==> src/rtl/pulse_delay_pkg.sv <==
// Shared constants and types for the pulse delay responder.
// Stamp and count widths are sized for the largest legal DELAY and DEPTH.
package pulse_delay_pkg;

  localparam int unsigned DefDelay = 4;
  localparam int unsigned DefDepth = 4;
  localparam int unsigned MaxDelay = 15;
  localparam int unsigned MaxDepth = 16;

  localparam int unsigned StampW = $clog2(MaxDelay) + 1;
  localparam int unsigned CountW = $clog2(MaxDepth) + 1;

  typedef logic [StampW-1:0] stamp_t;
  typedef logic [CountW-1:0] count_t;

endpackage

==> src/rtl/stamp_fifo.sv <==
// Synchronous FIFO of due stamps; a push into a full FIFO is accepted only
// when a pop happens in the same cycle.
module stamp_fifo
  import pulse_delay_pkg::*;
#(
  parameter int unsigned DEPTH = DefDepth
) (
  input  logic   clk,
  input  logic   rst,
  input  logic   push,
  input  stamp_t wdata,
  input  logic   pop,
  output stamp_t rdata,
  output logic   full,
  output logic   empty,
  output count_t count
);

  localparam int unsigned PtrW = (DEPTH > 1) ? $clog2(DEPTH) : 1;
  localparam logic [PtrW-1:0] LastIdx = PtrW'(DEPTH - 1);

  stamp_t          mem_q [DEPTH];
  logic [PtrW-1:0] wptr_q, rptr_q;
  count_t          count_q;
  logic            do_push, do_pop;

  function automatic logic [PtrW-1:0] next_ptr(input logic [PtrW-1:0] p);
    return (p == LastIdx) ? '0 : p + PtrW'(1);
  endfunction

  assign empty   = (count_q == '0);
  assign full    = (count_q == count_t'(DEPTH));
  assign do_pop  = pop && !empty;
  assign do_push = push && (!full || do_pop);
  assign rdata   = mem_q[rptr_q];
  assign count   = count_q;

  always_ff @(posedge clk) begin
    if (rst) begin
      wptr_q  <= '0;
      rptr_q  <= '0;
      count_q <= '0;
    end else begin
      if (do_push) wptr_q <= next_ptr(wptr_q);
      if (do_pop)  rptr_q <= next_ptr(rptr_q);
      count_q <= count_q + count_t'(do_push) - count_t'(do_pop);
    end
  end

  // Storage needs no reset: entries are only read once the count covers them.
  always_ff @(posedge clk) begin
    if (do_push) mem_q[wptr_q] <= wdata;
  end

endmodule

==> src/rtl/pulse_delay_responder.sv <==
// Answers each accepted request with a one-cycle b pulse DELAY edges later,
// tracking pending requests as due stamps against a free-running counter.
module pulse_delay_responder
  import pulse_delay_pkg::*;
#(
  parameter int unsigned DELAY = DefDelay,
  parameter int unsigned DEPTH = DefDepth
) (
  input  logic        clk,
  input  logic        rst,
  input  logic        en,
  input  logic        a,
  output logic        b,
  output logic [4:0]  outstanding,
  output logic        drop,
  output logic [15:0] resp_cnt
);

  localparam int unsigned CntW = $clog2(DELAY) + 1;

  logic [CntW-1:0] cnt_q, cnt_next, due;
  logic            b_q, drop_q;
  logic [15:0]     resp_cnt_q;

  stamp_t head;
  count_t fifo_count;
  logic   fifo_full, fifo_empty;
  logic   req, mature, accept;

  assign cnt_next = cnt_q + CntW'(1);
  assign due      = cnt_q + CntW'(DELAY);

  // Popping one cycle early lets the registered b line up with the due edge.
  assign req    = en && a;
  assign mature = !fifo_empty && (head == stamp_t'(cnt_next));
  assign accept = req && (!fifo_full || mature);

  stamp_fifo #(
    .DEPTH (DEPTH)
  ) u_stamp_fifo (
    .clk   (clk),
    .rst   (rst),
    .push  (accept),
    .wdata (stamp_t'(due)),
    .pop   (mature),
    .rdata (head),
    .full  (fifo_full),
    .empty (fifo_empty),
    .count (fifo_count)
  );

  always_ff @(posedge clk) begin
    if (rst) begin
      cnt_q      <= '0;
      b_q        <= 1'b0;
      drop_q     <= 1'b0;
      resp_cnt_q <= '0;
    end else begin
      cnt_q      <= cnt_next;
      b_q        <= mature;
      resp_cnt_q <= resp_cnt_q + 16'(mature);
      if (req && !accept) drop_q <= 1'b1;
    end
  end

  assign b           = b_q;
  assign drop        = drop_q;
  assign resp_cnt    = resp_cnt_q;
  assign outstanding = fifo_count;

endmodule

==> config.mk <==
export PLATFORM = asap7
export DESIGN_NAME = pulse_delay_responder
export DESIGN_NICKNAME = d
export VERILOG_FILES = /design/src/rtl/pulse_delay_pkg.sv /design/src/rtl/stamp_fifo.sv /design/src/rtl/pulse_delay_responder.sv
export SDC_FILE = /design/constraint.sdc
export NUM_CORES = 1
export LEC_CHECK = 0
export ABC_CLOCK_PERIOD_IN_PS = 480
export BUFFER_PORTS_ARGS = -buffer_cell BUFx2_ASAP7_75t_R
export CORE_AREA = 2 2 9.8 10
export CORNER = BC
export CTS_CLUSTER_SIZE = 28
export DETAILED_ROUTE_END_ITERATION = 16
export DIE_AREA = 0 0 11.8 12
export PLACE_DENSITY = 0.75
export SETUP_SLACK_MARGIN = 5.0
export SYNTH_ARGS = -nofsm -noshare
export SYNTH_HDL_FRONTEND = slang
export SYNTH_SLANG_ARGS = --single-unit
==> constraint.sdc <==
# times in ps, capacitances in fF
create_clock -name clk -period 480 [get_ports clk]
set_input_delay 24 -clock clk [delete_from_list [all_inputs] [get_ports clk]]
set_output_delay 24 -clock clk [all_outputs]
set_load 2 [all_outputs]
==> parameters.txt, run 1 <==
Parameter                              Value

Synthesis
  Post-synth net total    250
  Most frequent cell after synthesis    DFFHQNx1
  Register bit total from synthesis    44
  Ys async rst share    0%
  Top cells by count, synth    DFFHQNx1, INVx1, AND2x2
  Sequential share of the synthesized area    39.7%
  Number of different library cells in the post-synthesis netlist    34
  Post-Synthesis Cell Area    32.3 sq um
  Cell types occupying the most area after synthesis    DFFHQNx1, AND2x2, AOI21x1, INVx1, XNOR2x2
  Leading register cell type out of synthesis    DFFHQNx1
  Synthesized area divided by synthesized cell count    0.132 sq um
  Post-Synthesis Cells    245
  Cell type with the largest total area after synthesis    DFFHQNx1
  Share of Yosys cell area claimed by the top area cell type    39.7%
  Synth Warn #    1

Clocking
  Clock network latency to the later pin of the worst-skew pair    42 ps
  Cell at the root of the clock tree    BUFx2
  CTS resizes    0
  Total number of H-tree levels    2
  CTS clock-pin slew for the worst setup and hold paths    about 32 ps
  Maximum clock insertion buffer count    2
  Clock Sinks    between 40 and 50
  Setup Buffers After CTS    0
  Clock tree from TritonCTS    done
  Num CTS Buffers    5

Placement
  Final RePlAce weighted congestion    approximately 0.54
  Area of placed instances    35.4 sq um
  Post-DP HPWL    413 um
  Count of input and output buffers    26

Worst hold path
  Worst min-delay path startpoint    en
  Type of the worst min-delay path    in -> reg

Job
  Max_cap viols    0

Critical path
  Crit-path slowest cell    DFFHQNx1
  Cells on worst reg2reg path    11
  Cell-by-cell trace of the critical path    INVx4 -> AOI211x1 -> OA211x2 -> AO32x1 -> OAI21x1 -> AO21x1 -> NOR2x1 -> FAx1 -> XNOR2x2 -> XNOR2x2 -> AND2x2
  Top Family by Delay on Critical Path    compound AO/OA/AOI/OAI gates
  Crit start category    flop
  Critical Path Sink Type    flop
  Crit path largest cell delay    59 ps
  Critical register-to-register path endpoint    u_stamp_fifo.count[2]$_SDFF_PP0_
  Capturing instance or port of the critical path    u_stamp_fifo.count[2]$_SDFF_PP0_
  Worst endpoint required time    513 ps
  Arrival @ worst endpoint    just over 400 ps
  Stages on worst setup path    11
  Top fanout value on the critical path    12
  Crit path buffers/inverters    1
  Minimum setup slack among reg-to-reg paths    109 ps
  Crit path top cell by count    XNOR2x2
  Critical path start-end classification    reg -> reg

Cells and area
  Number of filler cells placed in the layout    317
  Number of antenna cells inserted    0
  Post-route cell area    36.1 sq um
  Layout net count    277
  Fraction of final layout cells sized beyond drive strength 1    a little over a third
  Syn-to-layout area delta    11.7%

GRT
  Wire length of the first global-routing pass    around 920 um
  Pin count of the biggest net entering global routing    24
  Global-route total usage across every layer    4.87%
  Remaining global-route overflow    0
  Vias in the first global route    approximately 2000

Power
  Leakage component of the power    22.1 nW
  Cell Pwr Density    12300 nW/um^2
  Total power of the final layout    0.443 mW
  Maximum vdd drop    2.78 mV

Floorplan
  Starting density of the core    53.5%
  Io pins    27
  Chip Width    11.8 um
  Die Y    12 um
  Full die area    142 sq um
  Number of rows in the core area    29
  Area of the core region    60.5 sq um

Timing
  Worst Max-Slew Pin Slew    127 ps
  Number of hold violations in the final report    0
  Final critical path time including I/O delays and setup    371 ps
  # setup viols final    0
  Final period utilization    just under 80%
  Setup clock skew after layout    4.65 ps
  RSZ-0062 raised after global routing    false
  Setup TNS    0 ps
  Tightest slew margin relative to the limit    around three fifths
  Number of pins exceeding their max-slew limit in the final report    0
  Maximum operating frequency    2700 MHz

Drt
  Antenna violation net count after detailed routing    0
  Detail-routed net length per standard cell    1.64 um
  Drt initial violations    33
  DR vias/cell    6.40
  Drt drc    0
  Routed vias    2119
  Number of detailed-routing iterations run before antenna repair    2
  Routed WL    543 um

Run status
  Status    completed
[where the power goes]
group          internal [mW]  total, mW  switching [mW]
Clock                 0.0224     0.0714          0.0490
Combinational         0.0901      0.166          0.0760
Sequential             0.180      0.206          0.0260
[repair_timing]
item / in CTS / in global routing
hold endpoints to repair: 2 / 0
hold buffers: 1 / 0
endpoints found under the setup margin: 0 / 0
[stage by stage]
step | std cells | hold slack, ps | setup slack (ps) | utilization [%]
global route | 331 | 3.68 | 96.4 | 59.7
detailed placement | 322 | 35.9 | 112 | 58.5
finish | 331 | 7.23 | 109 | 59.7
global placement | 322 | 35.7 | 116 | 58.5
CTS | 331 | 5.71 | 111 | 59.7
floorplan | 245 | 33.9 | 155 | -
[flip-flops by register name (all words and copies together) (netlist names), named ones only]
| signal | flops |
|---|---|
| b | 1 |
| u_stamp_fifo.rptr_q | 2 |
| u_stamp_fifo.count | 5 |
| resp_cnt | 16 |
| cnt_q | 3 |
| u_stamp_fifo.wptr_q | 2 |
| u_stamp_fifo.mem_q | 12 |
| drop | 1 |
[layer usage]
layer | global-route usage [%] | up-vias | wire [um]
M3 | 9.27 | 86 | 258
M1 | - | 877 | -
M4 | 1.99 | 19 | 38
M7 | 0 | - | 0
M5 | 1.38 | 0 | 14
M2 | 11.1 | 1137 | 232
M6 | 0 | 0 | 0
[placed cells by master (no fill, tap or decap)]
cell type and count:
AO33x2 1, AOI21x1 13, OAI21x1 7, OR4x1 5, AND4x1 4, AOI211x1 5
OR5x1 1, OA211x2 2, OR2x2 9, INVx1 34, NOR2x1 12, INVx5 1
AND3x1 14, NAND2x2 1, DFFHQNx1 44, XNOR2x2 9, BUFx4f 1, OA33x2 1
AO32x1 1, FAx1 1, NAND2x1 9, NOR3x1 1, OR3x1 12, AO22x1 1
OAI22x1 1, BUFx2 32, INVx3 1, INVx4 1, AO21x1 9, AND2x2 20
AOI221x1 1, XOR2x2 2, AOI22x1 1, AO211x2 4, OA21x2 11, AND5x1 1
[worst reg2reg max path, delay by kind of cell, from the launching register on]
kind	cells	stage delay [ps]
and+or+nand+nor	2	36
DFF	1	59
buffers and inverters	1	19
xor gates and xnor gates	2	50
AOI/OAI and AO/OA	5	170
adders and majority gates	1	29
[how the worst min path moves through the flow]
stage,to,cells after the start
5_1_grt,drop$_SDFFE_PP0P_,3
2_1_floorplan,u_stamp_fifo.mem_q[1][1]$_DFFE_PP_,1
3_5_place_dp,u_stamp_fifo.mem_q[1][1]$_DFFE_PP_,1
4_1_cts,drop$_SDFFE_PP0P_,3
6_report,drop$_SDFFE_PP0P_,3
3_3_place_gp,u_stamp_fifo.mem_q[1][1]$_DFFE_PP_,1
[cells by family (layout without fill, tap and decap cells)]
logic type,after synthesis,count (layout),synth area share (%)
DFF,44,44,39.7
buffers and inverters,42,70,6.50
AOI/OAI and AO/OA,58,58,22.6
xor gates and xnor gates,11,11,5.46
and+or+nand+nor,89,89,25.1
adders and majority gates,1,1,0.631
[area by class of cell]
class	count	area (sq um)	area share, %
Multi-Input combinational cell	159	17.4	48.2
Timing Repair Buffer	27	1.97	5.45
Tap cell	58	1.69	4.68
Sequential cell	44	12.8	35.5
Inverter	35	1.57	4.36
Clock inverter	2	0.175	0.484
Clock buffer	6	0.481	1.33
Power figures use the tool's default switching activity.
==> inputs of run 2 (changes only) <==
--- a/config.mk
+++ b/config.mk
@@ -5,13 +5,14 @@
 export SDC_FILE = /design/constraint.sdc
 export NUM_CORES = 1
 export LEC_CHECK = 0
-export ABC_CLOCK_PERIOD_IN_PS = 480
+export ABC_AREA = 1
+export ABC_CLOCK_PERIOD_IN_PS = 310
 export BUFFER_PORTS_ARGS = -buffer_cell BUFx2_ASAP7_75t_R
-export CORE_AREA = 2 2 9.8 10
+export CORE_AREA = 2 2 10.4 10.6
 export CORNER = BC
 export CTS_CLUSTER_SIZE = 28
 export DETAILED_ROUTE_END_ITERATION = 16
-export DIE_AREA = 0 0 11.8 12
+export DIE_AREA = 0 0 12.4 12.6
 export PLACE_DENSITY = 0.75
 export SETUP_SLACK_MARGIN = 5.0
 export SYNTH_ARGS = -nofsm -noshare
==> constraint.sdc (replaced) <==
# times in ps, capacitances in fF
create_clock -name clk -period 310 [get_ports clk]
set_input_delay 15.5 -clock clk [delete_from_list [all_inputs] [get_ports clk]]
set_output_delay 15.5 -clock clk [all_outputs]
set_load 2 [all_outputs]
==> parameters.txt, run 2 <==
Parameter                              Value

Cells and area
  Syn-to-layout area delta    13.6%
  Fraction of final layout cells sized beyond drive strength 1    26.0% (-9.2 points)
  Most frequent cells in the layout    INVx1, DFFHQNx1, BUFx2
  Layout Utilization    59.3% (-0.41 points)
  Most common cell after layout, fill and taps aside    INVx1
  Post-route cell area    41.3 sq um (+14%)
  Number of antenna cells inserted    0 (unchanged)
  Post-Layout Cell Count    397 (+20%)
  Flip-flop count of the largest register, all copies and words added    16 (unchanged)
  Layout net count    339 (+22%)

Clocking
  Total number of H-tree levels    2 (unchanged)
  Maximum clock insertion buffer count    2 (unchanged)
  Num CTS Buffers    5 (unchanged)
  Cell at the root of the clock tree    BUFx2
  Clock network latency to the later pin of the worst-skew pair    41 ps (about the same)
  CTS clock-pin slew for the worst setup and hold paths    31 ps (about the same)
  Clock tree from TritonCTS    done
  Clock Sinks    44 (unchanged)

Floorplan
  Die Y    12.6 um (+5.0%)
  Chip Width    12.4 um (+5.1%)
  Area of the core region    69.6 sq um (+15%)
  Number of rows in the core area    31 (+6.9%)
  Full die area    156 sq um (+10%)
  Io pins    27 (unchanged)
  Starting density of the core    52.2% (-1.3 points)

Critical path
  Critical Path Sink Type    flop
  Top fanout value on the critical path    9 (-3)
  Arrival @ worst endpoint    331 ps (-73 ps)
  Worst endpoint required time    344 ps (-170 ps)
  Crit start category    flop
  Critical path start-end classification    reg -> reg

Placement
  Post-DP HPWL    489 um (+19%)
  Area of placed instances    40.0 sq um (+13%)
  Number of placed instances with taps included    385 (+20%)
  Count of input and output buffers    26 (unchanged)
  Final RePlAce weighted congestion    0.552 (+2.0%)
  Worst slack, placed    4.14 ps (-108 ps)

GRT
  Pin count of the biggest net entering global routing    18 (-25%)
  Remaining global-route overflow    0 (unchanged)
  Global-route total usage across every layer    4.88% (+0.0063 points)
  Wire length of the first global-routing pass    1.01 mm (+11%)
  Fraction of M3 tracks used by global routing    9.49% (+0.22 points)
  M2 usage    10.8% (-0.30 points)
  Global route hottest layer    M2
  Vias in the first global route    2259 (+15%)
  M4 track utilization from global routing    2.24% (+0.25 points)

Power
  Leakage component of the power    25.8 nW (+17%)
  Cell Pwr Density    18900 nW/um^2 (+54%)
  Maximum vdd drop    3.88 mV (+39%)
  Total power of the final layout    0.778 mW (+76%)

Drt
  Number of detailed-routing iterations run before antenna repair    2 (unchanged)
  Drt initial violations    52 (+58%)
  Routed WL    608 um (+12%)
  DR vias/cell    6.04 (-5.7%)
  Detail-routed net length per standard cell    1.53 um (-6.6%)
  Antenna violation net count after detailed routing    0 (unchanged)
  Routed vias    2396 (+13%)
  Drt drc    0 (unchanged)

Timing
  Tightest slew margin relative to the limit    68.8% (+8.3 points)
  # setup viols final    0 (unchanged)
  Setup clock skew after layout    4.89 ps (+0.239 ps)
  Setup TNS    0 ps (unchanged)
  Maximum operating frequency    3370 MHz (+25%)
  Worst Max-Slew Pin Slew    99.9 ps (-26.7 ps)
  Slack of the critical path    12.9 ps (-96.4 ps)
  RSZ-0062 raised after global routing    true
  Final period utilization    95.8% (+19 points)
  Number of pins exceeding their max-slew limit in the final report    0 (unchanged)
  Final hold slack    9.91 ps (+2.68 ps)
  Number of hold violations in the final report    0 (unchanged)
  Final critical path time including I/O delays and setup    297 ps (-73.6 ps)

Synthesis
  Leading register cell type out of synthesis    DFFHQNx1
  Register bit total from synthesis    44 (unchanged)
  Post-synth net total    302 (+21%)
  Synthesized area divided by synthesized cell count    0.122 sq um (-7.3%)
  Top cells by count, synth    INVx1, DFFHQNx1, NAND2x1, NOR2x1, OAI21x1
  Ys async rst share    0% (unchanged)
  Synth Warn #    1 (unchanged)
  Cell type with the largest total area after synthesis    DFFHQNx1
  Sequential share of the synthesized area    35.3% (-4.4 points)
  Cell types occupying the most area after synthesis    DFFHQNx1, OAI21x1, NAND2x1, NOR2x1, INVx1
  Number of different library cells in the post-synthesis netlist    30 (-12%)
  Post-Synthesis Cell Area    36.3 sq um (+12%)
  Most frequent cell after synthesis    INVx1
  Post-Synthesis Cells    297 (+21%)
  Share of Yosys cell area claimed by the top area cell type    35.3% (-4.4 points)

Run status
  Status    completed

Job
  Max_cap viols    0 (unchanged)

Worst hold path
  Type of the worst min-delay path    in -> reg
-- run 2: repair_timing --
| action | in CTS | in global routing |
|---|---|---|
| endpoints found under the hold margin | 3 | 0 |
| setup buffers | 1 | 1 |
| resized for setup | 0 | 1 |
| hold buffers | 1 | 0 |
| endpoints found under the setup margin | 1 | 1 |
| cloned | 0 | 1 |
-- run 2: cells by family after synthesis --
family,after synthesis,share of synthesized area [%]
adders and majority gates,1,0.562
buffers and inverters,65,9.47
xor gates and xnor gates,5,2.21
and+or+nand+nor,120,33.7
AOI/OAI and AO/OA,62,18.8
DFF,44,35.3
-- run 2: metal layers --
metal	up-vias	wire length, um
M3	88	287
M1	1002	-
M4	22	49
M6	0	0
M5	0	18
M7	-	0
M2	1284	253
-- run 2: area by class of cell --
cell class | instances | area, sq um
Fill cell | 381 | 28.3
Multi-Input combinational cell | 188 | 20.2
Sequential cell | 44 | 12.8
Timing Repair Buffer | 38 | 2.99
Inverter | 57 | 2.54
Tap cell | 62 | 1.81
Clock buffer | 8 | 0.948
-- run 2: power by group --
group          leakage [nW]  switching (mW)  internal (mW)
clock                 0.761          0.0710         0.0734
combinational          18.0           0.176          0.137
sequential             7.06          0.0398          0.281
total                  25.8           0.287          0.492
-- run 2: worst paths after layout --
check | startpoint | endpoint | slack (ps) | cells after the start
setup / recovery | flop | u_stamp_fifo.count[4]$_SDFF_PP0_ | 13 | 15
hold / removal | rst | resp_cnt[12]$_SDFF_PP0_ | 10 | 3
setup reg to reg | flop | u_stamp_fifo.count[4]$_SDFF_PP0_ | 13 | 15
hold reg to reg | u_stamp_fifo.mem_q[0][0]$_DFFE_PP_ | u_stamp_fifo.mem_q[0][0]$_DFFE_PP_ | 36 | 1
-- run 2: worst max-delay path, cell delays in order (launching register included) --
cell and delay [ps]:
DFFHQNx1 46, BUFx6f 20, NAND2x1 15, INVx1 9, NOR2x1 9, OAI21x1 8
NAND2x1 15, INVx1 15, OR4x1 32, AND2x2 21, NOR2x2 10, FAx1 16
INVx1 14, AND4x1 23, AO21x1 15, OA21x2 17
==> inputs of run 3 (changes only) <==
--- a/config.mk
+++ b/config.mk
@@ -8,12 +8,12 @@
 export ABC_AREA = 1
 export ABC_CLOCK_PERIOD_IN_PS = 310
 export BUFFER_PORTS_ARGS = -buffer_cell BUFx2_ASAP7_75t_R
-export CORE_AREA = 2 2 10.4 10.6
+export CORE_AREA = 2 2 11.7 11.9
 export CORNER = BC
 export CTS_CLUSTER_SIZE = 28
 export DETAILED_ROUTE_END_ITERATION = 16
-export DIE_AREA = 0 0 12.4 12.6
-export PLACE_DENSITY = 0.75
+export DIE_AREA = 0 0 13.7 13.9
+export PLACE_DENSITY = 0.59
 export SETUP_SLACK_MARGIN = 5.0
 export SYNTH_ARGS = -nofsm -noshare
 export SYNTH_HDL_FRONTEND = slang
==> parameters.txt, run 3 (synthesized netlist as in run 2, its figures left out) <==
Parameter                              Value

Placement
  Number of placed instances with taps included    394 (+2.3%)
  Count of input and output buffers    26 (unchanged)
  Post-DP HPWL    502 um (+2.5%)
  Final RePlAce weighted congestion    0.539 (-2.3%)

GRT
  Global-route total usage across every layer    4.13% (-0.75 points)
  Wire length of the first global-routing pass    1.04 mm (+2.6%)
  Remaining global-route overflow    0 (unchanged)
  Vias in the first global route    2228 (-1.4%)
  Pin count of the biggest net entering global routing    18 (unchanged)

Run status
  Status    completed

Drt
  DR vias/cell    5.83 (-3.4%)
  Drt drc    0 (unchanged)
  Routed WL    635 um (+4.4%)
  Antenna violation net count after detailed routing    0 (unchanged)
  Detail-routed net length per standard cell    1.56 um (+2.1%)
  Routed vias    2368 (-1.2%)
  Drt initial violations    59 (+13%)
  Number of detailed-routing iterations run before antenna repair    4 (+2)

Cells and area
  Syn-to-layout area delta    13.9%
  Most common cell after layout, fill and taps aside    INVx1
  Fraction of final layout cells sized beyond drive strength 1    26.9% (+0.98 points)
  Most frequent cells in the layout    INVx1, DFFHQNx1, BUFx2
  Number of antenna cells inserted    0 (unchanged)
  Post-Layout Cell Count    406 (+2.3%)
  Layout net count    339 (unchanged)
  Flip-flop count of the largest register, all copies and words added    16 (unchanged)
  Number of filler cells placed in the layout    529 (+39%)

Clocking
  Maximum clock insertion buffer count    2 (unchanged)
  Total number of H-tree levels    2 (unchanged)
  Cell at the root of the clock tree    BUFx2
  CTS clock-pin slew for the worst setup and hold paths    30 ps (about the same)
  Clock Sinks    44 (unchanged)
  Num CTS Buffers    5 (unchanged)
  Clock network latency to the later pin of the worst-skew pair    40 ps (about the same)
  Clock tree from TritonCTS    done

Critical path
  Crit path largest cell delay    50 ps (+4 ps)
  Crit path top cell by count    NAND2x2
  Stages on worst setup path    18 (+3)
  Critical path start-end classification    reg -> reg
  Crit-path slowest cell    DFFHQNx1
  Crit start category    flop
  Cells on worst reg2reg path    18 (+3)
  Top Family by Delay on Critical Path    simple AND/OR/NAND/NOR gates
  Worst endpoint required time    343 ps (about the same)
  Arrival @ worst endpoint    325 ps (-6 ps)
  Crit path buffers/inverters    3 (-1)
  Cell-by-cell trace of the critical path    BUFx6f -> INVx2 -> NOR2x1 -> NOR2x1 -> OAI21x1 -> NAND2x1 -> NAND2x2 -> NOR2x2 -> NAND2x2 -> NAND2x2 -> NAND2x2 -> NOR2x2 -> FAx1 -> INVx1 -> AND4x1 -> AO21x1 -> AOI21x1 -> OA21x2
  Top fanout value on the critical path    5 (-4)
  Minimum setup slack among reg-to-reg paths    18 ps (+5 ps)
  Critical Path Sink Type    flop

Job
  Max_cap viols    0 (unchanged)

Worst hold path
  Type of the worst min-delay path    in -> reg
  Number of cells on the worst hold path    3 (unchanged)

Power
  Maximum vdd drop    3.56 mV (-8.2%)
  Leakage component of the power    25.7 nW (-0.40%)
  Total power of the final layout    0.755 mW (-3.0%)
  Cell Pwr Density    18200 nW/um^2 (-3.3%)

Floorplan
  Io pins    27 (unchanged)
  Die Y    13.9 um (+10%)
  Area of the core region    93.4 sq um (+34%)
  Number of rows in the core area    36 (+16%)
  Chip Width    13.7 um (+10%)
  Full die area    190 sq um (+22%)
  Starting density of the core    38.9% (-13 points)

Timing
  Number of pins exceeding their max-slew limit in the final report    0 (unchanged)
  Final critical path time including I/O delays and setup    292 ps (-4.94 ps)
  Final period utilization    94.3% (-1.6 points)
  # setup viols final    0 (unchanged)
  Setup clock skew after layout    4.15 ps (-0.740 ps)
  Maximum operating frequency    3420 MHz (+1.7%)
  Setup TNS    0 ps (unchanged)
  Worst Max-Slew Pin Slew    99.5 ps (-0.412 ps)
  Number of hold violations in the final report    0 (unchanged)
  RSZ-0062 raised after global routing    false
  Tightest slew margin relative to the limit    68.9% (+0.13 points)
-- run 3: changes by cell type in the layout (fill, tap and decap cells not counted), sizes merged --
cell  previous run  this run
BUF             46        45
-- run 3: timing repair --
action                                  in CTS  in global routing
setup buffers                                0                  2
resized for setup                            0                  7
endpoints found under the setup margin       0                  1
endpoints found under the hold margin        0                  1
hold buffers                                 0                  1
-- run 3: routing by layer --
metal  routed length (um)  up-vias  GRT usage [%]  part of all wire (%)
M7                      0        -              0                     0
M6                      0        0              0                     0
M5                     19        0           1.22                   3.0
M4                     44       22           1.91                   6.9
M3                    292       68           7.80                    46
M2                    277     1276           9.22                    44
M1                      -     1002              -                     -
-- run 3: cell type report --
| class | instances | area [sq um] | area share [%] |
|---|---|---|---|
| Multi-Input combinational cell | 188 | 20.2 | 48.7 |
| Sequential cell | 44 | 12.9 | 31.1 |
| Timing Repair Buffer | 38 | 3.02 | 7.29 |
| Inverter | 57 | 2.55 | 6.16 |
| Tap cell | 72 | 2.10 | 5.07 |
| Clock buffer | 7 | 0.671 | 1.62 |
-- run 3: final timing paths --
check | from | to
worst min register to register | u_stamp_fifo.mem_q[0][0]$_DFFE_PP_ | u_stamp_fifo.mem_q[0][0]$_DFFE_PP_
worst min-delay path | rst | resp_cnt[13]$_SDFF_PP0_
worst max-delay path | flop | u_stamp_fifo.count[4]$_SDFF_PP0_
worst max register to register | flop | u_stamp_fifo.count[4]$_SDFF_PP0_
-- run 3: report_power, final --
group | internal [mW] | total (mW) | switching (mW)
Clock | 0.0479 | 0.117 | 0.0686
Combinational | 0.140 | 0.316 | 0.176
Sequential | 0.282 | 0.322 | 0.0405
-- run 3: stage by stage --
stage               area, sq um  worst slack (ps)  hold WS [ps]  utilization [%]
floorplan                  36.5            -0.828          34.1                -
detailed placement         40.2              8.87          35.4             43.0
finish                     41.4              17.8          11.3             44.3
global route               41.4              4.47          11.6             44.3
global placement           40.2              11.8          35.0             43.0
CTS                        40.9              10.6         0.761             43.8
-- run 3: worst min-delay path, delay by kind of cell --
family          cells  cell delay (ps)
compound gates      1               10
buf+inv             2               40
